**src/rtl/frame_rx10bit.sv**
```systemverilog
// 10-bit serial frame receiver: start bit, 9 data bits + parity bit (LSB first), stop bit.
// Optional parity checking is enabled by defining PARITY_CHECK_EN; the default build reports par_err = 0.
module frame_rx10bit #(
    parameter int CLKS_PER_BIT = 16
) (
    input  logic       clk,
    input  logic       clr,
    input  logic       rx_in,
    output logic [9:0] d_out,
    output logic       valid,
    output logic       par_err,
    output logic       frame_err,
    output logic       busy
);

    localparam int CW = (CLKS_PER_BIT > 1) ? $clog2(CLKS_PER_BIT) : 1;
    localparam logic [CW-1:0] BIT_LAST  = CW'(CLKS_PER_BIT - 1);
    localparam logic [CW-1:0] HALF_LAST = CW'(CLKS_PER_BIT / 2 - 1);

    typedef enum logic [1:0] {
        IDLE,
        START,
        DATA,
        STOP
    } state_t;

    state_t          state;
    state_t          state_next;
    logic            sync1;
    logic            rxs;
    logic [CW-1:0]   cnt;
    logic [3:0]      bit_cnt;
    logic [9:0]      shift_reg;
    logic            hold_low;
    logic            sample_hit;
    logic            shift_en;
    logic            load_frame;
    logic            bad_stop;

    always_ff @(posedge clk) begin
        if (clr) begin
            sync1 <= 1'b1;
            rxs   <= 1'b1;
        end else begin
            sync1 <= rx_in;
            rxs   <= sync1;
        end
    end

    always_ff @(posedge clk) begin
        if (clr) begin
            state <= IDLE;
        end else begin
            state <= state_next;
        end
    end

    // START samples at half a bit period so that DATA and STOP samples land mid-bit.
    always_comb begin
        state_next = state;
        shift_en   = 1'b0;
        load_frame = 1'b0;
        bad_stop   = 1'b0;
        sample_hit = (state == START) ? (cnt == HALF_LAST) : (cnt == BIT_LAST);
        case (state)
            IDLE: begin
                if (!rxs && !hold_low) begin
                    state_next = START;
                end
            end
            START: begin
                if (sample_hit) begin
                    state_next = rxs ? IDLE : DATA;
                end
            end
            DATA: begin
                if (sample_hit) begin
                    shift_en = 1'b1;
                    if (bit_cnt == 4'd9) begin
                        state_next = STOP;
                    end
                end
            end
            STOP: begin
                if (sample_hit) begin
                    load_frame = rxs;
                    bad_stop   = !rxs;
                    state_next = IDLE;
                end
            end
            default: state_next = IDLE;
        endcase
    end

    always_ff @(posedge clk) begin
        if (clr) begin
            cnt     <= '0;
            bit_cnt <= 4'd0;
        end else begin
            if (state == IDLE || sample_hit) begin
                cnt <= '0;
            end else begin
                cnt <= cnt + CW'(1);
            end
            if (state != DATA) begin
                bit_cnt <= 4'd0;
            end else if (shift_en) begin
                bit_cnt <= bit_cnt + 4'd1;
            end
        end
    end

    // After a bad stop bit the line may be held low (break); wait for a high before re-arming.
    always_ff @(posedge clk) begin
        if (clr) begin
            hold_low <= 1'b0;
        end else if (bad_stop) begin
            hold_low <= 1'b1;
        end else if (state == IDLE && rxs) begin
            hold_low <= 1'b0;
        end
    end

    always_ff @(posedge clk) begin
        if (clr) begin
            shift_reg <= 10'h000;
            d_out     <= 10'h000;
            valid     <= 1'b0;
            frame_err <= 1'b0;
        end else begin
            valid     <= load_frame;
            frame_err <= bad_stop;
            if (shift_en) begin
                shift_reg <= {rxs, shift_reg[9:1]};
            end
            if (load_frame) begin
                d_out <= shift_reg;
            end
        end
    end

`ifdef PARITY_CHECK_EN
    always_ff @(posedge clk) begin
        if (clr) begin
            par_err <= 1'b0;
        end else if (load_frame) begin
            par_err <= ^shift_reg;
        end
    end
`else
    assign par_err = 1'b0;
`endif

    assign busy = (state != IDLE);

endmodule

```
**config.mk**
```make
export PLATFORM = asap7
export DESIGN_NAME = frame_rx10bit
export DESIGN_NICKNAME = d
export VERILOG_FILES = /design/src/rtl/frame_rx10bit.sv
export SDC_FILE = /design/constraint.sdc
export NUM_CORES = 1
export LEC_CHECK = 0
export BUFFER_PORTS_ARGS = -buffer_cell BUFx2_ASAP7_75t_R
export CORE_MARGIN = 3
export CORE_UTILIZATION = 50
export CORNER = TC
export DETAILED_ROUTE_END_ITERATION = 8
export HOLD_SLACK_MARGIN = 15.0
export PLACE_DENSITY = 0.78
export RECOVER_POWER = 25
export REMOVE_ABC_BUFFERS = 1
export SETUP_SLACK_MARGIN = 50.0
export SLEW_MARGIN = 20
export SYNTH_ARGS = -nofsm -noshare
export SYNTH_HDL_FRONTEND = slang
export SYNTH_SLANG_ARGS = --single-unit
```
**constraint.sdc**
```tcl
# times in ps, capacitances in fF
create_clock -name clk -period 620 [get_ports clk]
set_clock_uncertainty 5 [all_clocks]
set_input_delay 124 -clock clk [delete_from_list [all_inputs] [get_ports clk]]
set_output_delay 124 -clock clk [all_outputs]
set_load 0.5 [all_outputs]
```
# --- Yosys cells after proc, flatten, opt, wreduce, memory -nomap -nowiden ---
# Cells that the tools add are included.
op_classes:
  mul: 0
  n_mux: 16
  bitwise_logic: 0
  eq_ne: 12
  addsub: 2
  order_cmp: 0
  reduce_logical: 11
  div: 0
  n_shift: 0
op_table:
  columns: ["op", "n"]
  rows:
  - ["two-way mux 2 bit", 6]
  - ["!= test 2 bit (second input constant)", 6]
  - ["two-way mux 1 bit", 9]
  - ["adder 4 x 1 -> 4 bit (second input constant)", 2]
  - ["== test 4 bit (second input constant)", 2]
  - ["case mux 2 bit (4 select lines)", 1]
  - ["AND reduction 5 bit", 1]
  - ["== test 2 bit (second input constant)", 2]
  - ["== test 4 x 3 -> 1 bit (second input constant)", 1]
  - ["nonzero test 2 bit", 2]
  - ["OR reduction 2 bit", 2]
  - ["== test 2 x 1 -> 1 bit (second input constant)", 1]
  - ["logical AND 1 bit", 2]
  - ["zero test 1 bit", 2]
  - ["zero test 2 bit", 1]
  - ["logical OR 1 bit", 1]
totals:
  latchBits: 0
  input_bits: 3
  mem_bits_rw: 0
  rom_bits: 0
  memories: 0
  regBits: 35

# --- Depth between registers and ports, before layout ---
# Gate-level depths: netlist of run 1.
depth:
  depth_word: 5
  depth_mapped: 6

# --- Least setup slack after synthesis of run 1 ---
# Ideal clock, no wire load.
synth_path:
  kind: "reg-to-reg"
  from: "register state[1]"
  to: "register bit_cnt[3]"
  setup_slack_ps: 350.6
  arrival_ps: 247.2
  synth_period_minus_slack_ps: 269.4
  path_stages_with_launch: 6
  setup_ps: 17.1
  n_path_buf: 1
  path_cell_list: "DFFHQNx1 -> OR5x1 -> BUFx6f -> OR5x1 -> XOR2x2 -> AND2x2"
synth_via:
  elab_chain_cells: 4
synth_lines:
  columns: ["element", "line_no", "rtl"]
  rows:
  - ["start, declared", "27", "state_t state;"]
  - ["start signal, assigned", "54", "state <= state_next;"]
  - ["== test 2 x 1 -> 1 bit", "64", "sample_hit = (state == START) ? (cnt == HALF_LAST) : (cnt == BIT_LAST);"]
  - ["two-way mux 1 bit", "64", null]
  - ["two-way mux 1 bit", "77", "if (sample_hit) begin"]
  - ["two-way mux 1 bit", "65", "case (state)"]
  - ["end signal, assigned", "108", "bit_cnt <= bit_cnt + 4'd1;"]
  - ["end, declared", "32", "logic [3:0] bit_cnt;"]
# Several ways; a longest one is shown, not always the timed one.
# A chain may end at the register's enable or synchronous reset.

# --- Worst setup path in the final report of run 1 ---
layout_path:
  from: "register state[0]"
  to: "output port busy"
layout_via:
  elab_chain_cells: 1
layout_lines:
  columns: ["element", "line_no", "rtl"]
  rows:
  - ["nonzero test 2 bit", "154", "assign busy = (state != IDLE);"]
  - ["end, declared", "13", "output logic busy"]
# No other way between the ends.

==> results of run 1 <==
## layer usage
layer	up-vias	share of wire (%)	global-route usage (%)
M1	533	-	-
M2	627	46	5.972
M3	40	45	4.700
M4	12	6.2	1.171
M5	0	1.9	0.7150
M6	0	0	0
M7	-	0	0
## through the flow
| step | utilization (%) | worst slack, ps |
|---|---|---|
| floorplan | - | 348.3 |
| global placement | 56.63 | 307.0 |
| detailed placement | 56.63 | 302.8 |
| CTS | 58.31 | 281.7 |
| global route | 58.31 | 273.4 |
| finish | 58.31 | 283.4 |
## layout make-up
type / instances / area, um2 / area share [%]
Inverter: 27 / 1.181 / 5.075
Tie cell: 1 / 0.04374 / 0.1880
Multi-Input combinational cell: 83 / 8.733 / 37.53
Sequential cell: 35 / 10.21 / 43.86
Clock buffer: 8 / 0.6707 / 2.882
Timing Repair Buffer: 15 / 1.094 / 4.699
Tap cell: 46 / 1.341 / 5.764
## cells by family after synthesis
kind of cell              share of synthesized area, %
AOI/OAI and AO/OA                                19.65
xor gates and xnor gates                         3.819
buffers and inverters                            9.583
DFF                                              48.61
other                                           0.2083
and+or+nand+nor                                  18.13
## power by group through the flow
stage	Combinational (mW)	Clock, mW	Sequential (mW)
3_5_place_dp	0.0234	0	0.0792
3_3_place_gp	0.0229	0	0.0791
5_1_grt	0.0247	0.0391	0.0765
2_1_floorplan	0.0195	0	0.0785
6_report	0.0232	0.0365	0.0762
4_1_cts	0.0234	0.0372	0.0762
## worst paths after layout
kind / from / endpoint / slack [ps]
setup / recovery: state[0] / busy / 283
hold / removal: sync1 / rxs / 37
setup reg to reg: state[1] / d_out[6] / 328
hold reg to reg: sync1 / rxs / 37
## layout by cell type (no fill, tap or decap)
cell,Yosys,routed
NAND2x1,15,15
OR2x2,3,3
OR4x2,1,1
NOR2x1,1,1
AO21x1,8,8
BUFx4f,0,2
OR5x1,2,2
INVx1,27,27
OR3x1,4,4
DFFHQNx1,35,35
OA211x2,14,14
AND4x1,1,1
OA21x2,3,3
NOR3x1,1,1
BUFx2,5,21
OR4x1,2,2
OR3x2,1,1
AOI211x1,1,1
AND2x2,3,3
AND3x1,7,7
AO221x1,1,1
TIELOx1,1,1
OAI21x1,2,2
AOI21x1,8,8
XOR2x2,4,4
XNOR2x2,1,1
## critical path, stage by stage (launching register included)
cell and delay (ps):
DFFHQNx1 84, NAND2x1 44, BUFx2 28
==> flow_metrics.tcl, run 1 <==
set metrics [dict create \
    grt_max_degree 22 \
    grt_pass1_wl_um 520 \
    synth_cell_types 27 \
    rsz0062_at_grt "no" \
    drtPass1Iterations 3 \
    path_clk_slew_ps 31 \
    power_density_mw_per_mm2 5836 \
    layout.nets 171 \
    place_congestion 0.4797 \
    cts_resized 0 \
    fmax_mhz 2971 \
    comb_power_share_pct 17.0 \
    drt_wl_total_um 308 \
    min_period_over_period_pct 54.30 \
    synthTopCellsByArea "DFFHQNx1 49%, OA211x2 7.8%, NAND2x1 6.3%" \
    rr_worst_depth 4 \
    die_h_um 12.48 \
    pwr-share-clk_pct 26.9 \
    cts_buffer_depth 2 \
    fin_cells 215 \
    initial_core_util_pct 52.61 \
    port_buffers 15 \
    cts_tree "built" \
    grt.total_usage_pct 2.582 \
    setup_viol 0 \
    post-dp-hpwl_um 240.5 \
    vias 1212 \
    crit_path_end_kind "output pin" \
    hold_slack_ps 37.17 \
    p_leak_nw 20.74 \
    netlist_area_um2 21.00 \
    n_antenna_cell 0 \
    synth_seq_cells 35 \
    core_area_um2 39.91 \
    switching_share_pct 27.90 \
    wl_per_cell_um 1.433 \
    placed_cell_area_um2 22.60 \
    m2Wirelength_um 142 \
    hold_viol 0 \
    ios 17 \
    dr_wl_m4_um 19 \
    rows 23 \
    fin_setup_tns_ps 0 \
    pwr-share-seq_pct 56.1 \
    die_x_um 12.48 \
    required_ps 491 \
    htreeDepth 2 \
    yosys.area.top_type_share_pct 48.61 \
    area.growth.synth_to_final_pct 10.83 \
    synth_warnings 1 \
    root_buffer "BUFx2" \
    holdPathStages 1 \
    cp.arrival_ps 208 \
    drc 0 \
    min_period_ps 336.6 \
    avgSynthCellArea_um2 0.1355 \
    grt_overflow_total 0 \
    n_fill_cell 201 \
    dieArea_um2 155.8 \
    via_per_inst 5.637 \
    crit_path_start_kind "flop" \
    finalInstanceArea_um2 23.27 \
    ys_seq_area_share_pct 48.61 \
    slew_headroom_pct 62.71 \
    peakVddDrop_v 0.001877 \
    clkSinkCount 35 \
    place_inst 207 \
    synth.most_common_cell "DFFHQNx1" \
    drive_above_1_share_pct 31.36 \
    synth_commonest_cells "35 x DFFHQNx1, 27 x INVx1, 15 x NAND2x1" \
    critPathKind "flop to output pin" \
    cts_buffers 5 \
    netlist_instances 155 \
    max_slew.worst_pin.slew_ps 119.3 \
    wl_m3_um 140 \
    hold_class "flop to flop" \
    clock_latency_ps 50 \
    cap_viol_max_count 0 \
    synth_area_leader_cell "DFFHQNx1" \
    hold_buffers 0 \
    postCtsSetupBuffers 0 \
    grt_pass1_vias 1123 \
    async_flop_share_pct 0 \
    power.internal_mw 0.09790 \
    slew_viol_final 0 \
    outcome "finished clean" \
    detail-route-antenna-nets 0 \
    p_total_mw 0.1358 \
    synth-main-ff-cell "DFFHQNx1" \
    drtIter0Drc 11 \
    crit_fanout 9 \
    p_sw_mw 0.03788 \
]
Power figures use the tool's default switching activity.
==> run 2, diff against run 1 <==
==> constraint.sdc (replaced) <==
# times in ps, capacitances in fF
create_clock -name clk -period 310 [get_ports clk]
set_clock_uncertainty 5 [all_clocks]
set_input_delay 62 -clock clk [delete_from_list [all_inputs] [get_ports clk]]
set_output_delay 62 -clock clk [all_outputs]
set_load 0.5 [all_outputs]
==> run 2 against run 1 <==
Compared with the run above: critical path depth up 1; sequential power up 90%; routed wire length is 8.4% higher; core utilization is 2.4 points higher; setup slack got worse by 240 ps; non-clock buffer count increased by 10; clock power up 120%; global-route usage grew 0.15 points; critical endpoint unchanged; highest routed layer unchanged.
==> flow_metrics.tcl, run 2 (synthesis gave the netlist of run 1 again) <==
set metrics [dict create \
    outcome "finished clean" \
    hold_slack_ps 22.36 \
    wl_per_cell_um 1.484 \
    post-dp-hpwl_um 263.1 \
    p_leak_nw 22.66 \
    path_clk_slew_ps 33 \
    layout.nets 181 \
    busiest_layer "M3" \
    gr-usage-m3_pct 5.509 \
    die_x_um 12.48 \
    drt_wl_total_um 334 \
    cts_buffers 5 \
    grt_pass1_wl_um 540 \
    die_h_um 12.48 \
    crit_path_start_kind "flop" \
    hold_viol 0 \
    n_fill_cell 200 \
    cap_viol_max_count 0 \
    place_congestion 0.4816 \
    setup_viol 0 \
    fin_setup_tns_ps 0 \
    final_cell_mix "35 x DFFHQNx1, 27 x INVx1, 22 x BUFx2, 15 x NAND2x1, 14 x OA211x2" \
    crit_buf_inv 2 \
    slew_viol_final 0 \
    crit_path_end_kind "output pin" \
    ios 17 \
    core_area_um2 39.91 \
    min_period_over_period_pct 86.02 \
    drtIter0Drc 4 \
    htreeDepth 2 \
    required_ps 243 \
    n_antenna_cell 0 \
    crit_path_start "state[0]" \
    drive_above_1_share_pct 35.75 \
    placed_cell_area_um2 22.95 \
    port_buffers 15 \
    peakVddDrop_v 0.004102 \
    reg2reg_from "cnt[3]" \
    rows 23 \
    root_buffer "BUFx2" \
    grt_util_m2_pct 5.408 \
    power_density_mw_per_mm2 11920 \
    crit_slowest_cell "DFFHQNx1" \
    hold_class "primary input to flop" \
    grt_max_degree 15 \
    cts_buffer_depth 2 \
    initial_core_util_pct 52.61 \
    slew_headroom_pct 74.85 \
    clkSinkCount 35 \
    area.growth.synth_to_final_pct 15.35 \
    m4_usage_pct 1.535 \
    fmax_mhz 3750 \
    grt_pass1_vias 1190 \
    rsz0062_at_grt "yes" \
    drc 0 \
    max_slew.worst_pin.slew_ps 80.47 \
    cp.arrival_ps 200 \
    clock_latency_ps 52 \
    p_total_mw 0.2888 \
    worst_hold_startpoint "rx_in" \
    grt_overflow_total 0 \
    cpMostUsedCell "BUFx2" \
    crit_fanout 8 \
    drtPass1Iterations 2 \
    detail-route-antenna-nets 0 \
    finish.utilization_pct 60.69 \
    dieArea_um2 155.8 \
    via_per_inst 5.578 \
    cts_tree "built" \
    final_common_cell "DFFHQNx1" \
    crit_family "buffers and inverters" \
    min_period_ps 266.7 \
    grt.total_usage_pct 2.730 \
    finalInstanceArea_um2 24.22 \
    crit_chain "BUFx2 -> NAND2x1 -> BUFx2" \
    critPathKind "flop to output pin" \
    vias 1255 \
    critPathMaxStageDelay_ps 59 \
]
-- run 2: cell count changes in the layout (fill, tap and decap cells not counted), sizes merged --
| cell | change |
|---|---|
| BUF | +9 |
| INV | +1 |
-- run 2: where the power goes --
group / internal (mW) / switching (mW)
logic: 0.0293 / 0.0339
registers: 0.142 / 0.00294
clock network: 0.0370 / 0.0436
-- run 2: layout make-up --
class | count | area, um2 | area share (%)
Tap cell | 46 | 1.341 | 5.539
Sequential cell | 35 | 10.21 | 42.14
Multi-Input combinational cell | 83 | 8.748 | 36.12
Tie cell | 1 | 0.04374 | 0.1806
Clock buffer | 7 | 0.6853 | 2.830
Clock inverter | 1 | 0.07290 | 0.3010
Timing Repair Buffer | 25 | 1.939 | 8.007
Inverter | 27 | 1.181 | 4.877
-- run 2: through the flow --
stage               instances  setup slack [ps]
detailed placement        211             36.86
floorplan                 146             38.31
global placement          211             42.69
CTS                       223             50.93
global route              225             30.98
finish                    225             43.33
-- run 2: worst register-to-register path, stage delays in order (launching register included) --
cell      delay, ps
DFFHQNx1         59
OR5x2            72
NOR2x1           49
XNOR2x2          40
AND2x2           19
-- run 2: what timing repair did --
action,CTS,global route
gates cloned,0,0
endpoints found under the setup margin,18,10
setup buffers,4,2
hold buffers,0,0
pin swaps,0,3
gates resized for setup,2,1
-- run 2: layer usage --
metal,up-vias,wire length [um],share of wire [%]
M5,0,7,2.1
M4,13,22,6.6
M2,653,140,42
M1,553,-,-
M7,-,0,0
M3,36,164,49
M6,0,0,0
-- run 2: path summary, 6_finish.rpt --
check	to	slack (ps)	cells after the start
worst max-delay path	busy	43	3
worst min-delay path	sync1	22	2
worst max register to register	bit_cnt[0]	56	4
worst min register to register	rxs	40	1
==> run 3, diff against run 2 <==
==> constraint.sdc (replaced) <==
# times in ps, capacitances in fF
create_clock -name clk -period 280 [get_ports clk]
set_clock_uncertainty 5 [all_clocks]
set_input_delay 56 -clock clk [delete_from_list [all_inputs] [get_ports clk]]
set_output_delay 56 -clock clk [all_outputs]
set_load 0.5 [all_outputs]
==> run 3 against run 2 <==
Compared with the run above: total power is 17% higher; clock power is 7.3% higher; cell count is 2.7% higher; core utilization is 1.6 points higher; register-to-register slack worse by 31 ps; sequential power is 10% higher; die area stayed put; via count is 7.8% higher; largest cell class unchanged; routed wire length is 7.2% higher; highest routed layer unchanged; critical path depth is 1 higher; combinational power is 43% higher; first-iteration DRC count grew to 5.8 times the previous value.
==> flow_metrics.tcl, run 3 (synthesis gave the netlist of run 1 again) <==
set metrics [dict create \
    wl_per_cell_um 1.550 \
    required_ps 315 \
    crit_path_end_kind "flop" \
    final_common_cell "DFFHQNx1" \
    reg2reg_from "state[1]" \
    crit_chain "OR5x2 -> OR5x1 -> XOR2x2 -> AND2x2" \
    die_h_um 12.48 \
    drive_above_1_share_pct 38.38 \
    final_cell_mix "35 x DFFHQNx1, 27 x INVx1, 25 x BUFx2, 14 x OA211x2, 14 x NAND2x1" \
    initial_core_util_pct 52.61 \
    n_fill_cell 213 \
    drtPass1Iterations 2 \
    setup_viol 0 \
    slew_headroom_pct 81.00 \
    fmax_mhz 3914 \
    cts_buffers 5 \
    cap_viol_max_count 0 \
    fin_cells 231 \
    finalInstanceArea_um2 24.87 \
    placed_cell_area_um2 23.39 \
    outcome "finished clean" \
    place_congestion 0.4866 \
    hold_viol 0 \
    grt.total_usage_pct 2.850 \
    p_leak_nw 23.88 \
    fin_setup_tns_ps 0 \
    min_period_over_period_pct 91.26 \
    cts_tree "built" \
    cp.arrival_ps 291 \
    core_area_um2 39.91 \
    grt_max_degree 15 \
    area.growth.synth_to_final_pct 18.47 \
    seq_area_um2 10.21 \
    dieArea_um2 155.8 \
    detail-route-antenna-nets 0 \
    max_slew.worst_pin.slew_ps 60.79 \
    crit_fanout 7 \
    drtIter0Drc 23 \
    worst_hold_startpoint "rx_in" \
    rows 23 \
    holdPathStages 3 \
    drt_wl_total_um 358 \
    crit_path_start_kind "flop" \
    drc 0 \
    peakVddDrop_v 0.004812 \
    worstReg2RegEnd "bit_cnt[3]" \
    grt_pass1_vias 1253 \
    place_inst 216 \
    multi_input_area_um2 8.806 \
    holdPathEnd "sync1" \
    rsz0062_at_grt "yes" \
    power_density_mw_per_mm2 13560 \
    critPathKind "flop to flop" \
    path_clk_slew_ps 33 \
    critPathMaxStageDelay_ps 70 \
    layout.nets 187 \
    root_buffer "BUFx2" \
    n_antenna_cell 0 \
    port_buffers 15 \
    clkSinkCount 35 \
    rrSetupSlack_ps 24 \
    post-dp-hpwl_um 269 \
    vias 1353 \
    clock_latency_ps 52 \
    grt_overflow_total 0 \
    htreeDepth 2 \
    min_period_ps 255.5 \
    rr_worst_depth 4 \
    die_x_um 12.48 \
    slew_viol_final 0 \
    grt_pass1_wl_um 568 \
    ios 17 \
    crit_slowest_cell "OR5x2" \
    cts_buffer_depth 2 \
    via_per_inst 5.857 \
    hold_class "primary input to flop" \
]
-- run 3: changes by cell type in the layout (fill, tap and decap cells not counted), sizes merged --
| cell | delta |
|---|---|
| INV | -1 |
| BUF | +7 |
-- run 3: cell type report --
class                      count  share of cell area, %
sequential                    35                  41.03
multi-input combinational     83                  35.40
timing repair buffer          31                  10.38
tap                           46                  5.393
inverter                      27                  4.748
clock buffer                   8                  2.872
tie                            1                 0.1758
-- run 3: how the worst max path moves through the flow --
| stage | from | endpoint | slack [ps] |
|---|---|---|---|
| final | state[1] | bit_cnt[3] | 24 |
| after global routing | state[1] | bit_cnt[3] | 20 |
| after CTS | cnt[0] | bit_cnt[3] | 23 |
| after detailed placement | state[1] | bit_cnt[3] | 16 |
| after global placement | state[1] | bit_cnt[3] | 24 |
| after floorplan | state[1] | bit_cnt[3] | 8 |
-- run 3: critical path, delay by kind of cell (launching register included) --
family | cells | cell delay [ps]
AND/OR/NAND/NOR | 3 | 142
flip-flops | 1 | 59
XOR/XNOR | 1 | 36
-- run 3: report_power, final --
group | switching, mW | internal (mW) | leakage (nW)
Sequential | 0.00318 | 0.157 | 7.67
Clock | 0.0466 | 0.0400 | 0.784
Combinational | 0.0434 | 0.0470 | 15.4
Total | 0.0931 | 0.244 | 23.9
-- run 3: what timing repair did --
item	in CTS	in global routing
gates cloned	0	0
setup buffers	4	2
setup endpoints to repair	25	26
pin swaps	6	6
endpoints found under the hold margin	0	1
gates resized for setup	6	0
hold buffers	0	1
-- run 3: stage by stage --
| step | total power, mW | util [%] | setup WS, ps | hold WS, ps |
|---|---|---|---|---|
| floorplan | 0.2170 | - | 8.314 | 40.68 |
| global placement | 0.2337 | 58.60 | 23.53 | 41.72 |
| detailed placement | 0.2356 | 58.60 | 15.70 | 42.60 |
| CTS | 0.3339 | 61.93 | 22.61 | 16.87 |
| global route | 0.3457 | 62.33 | 19.80 | 33.41 |
| finish | 0.3374 | 62.33 | 24.48 | 35.60 |
-- run 3: routing by layer --
metal | global-route usage, % | up-vias | routed length (um)
M3 | 5.727 | 60 | 172
M4 | 1.171 | 13 | 31
M5 | 0.9534 | 0 | 6
M1 | - | 565 | -
M6 | 0 | 0 | 0
M7 | 0 | - | 0
M2 | 5.943 | 715 | 148
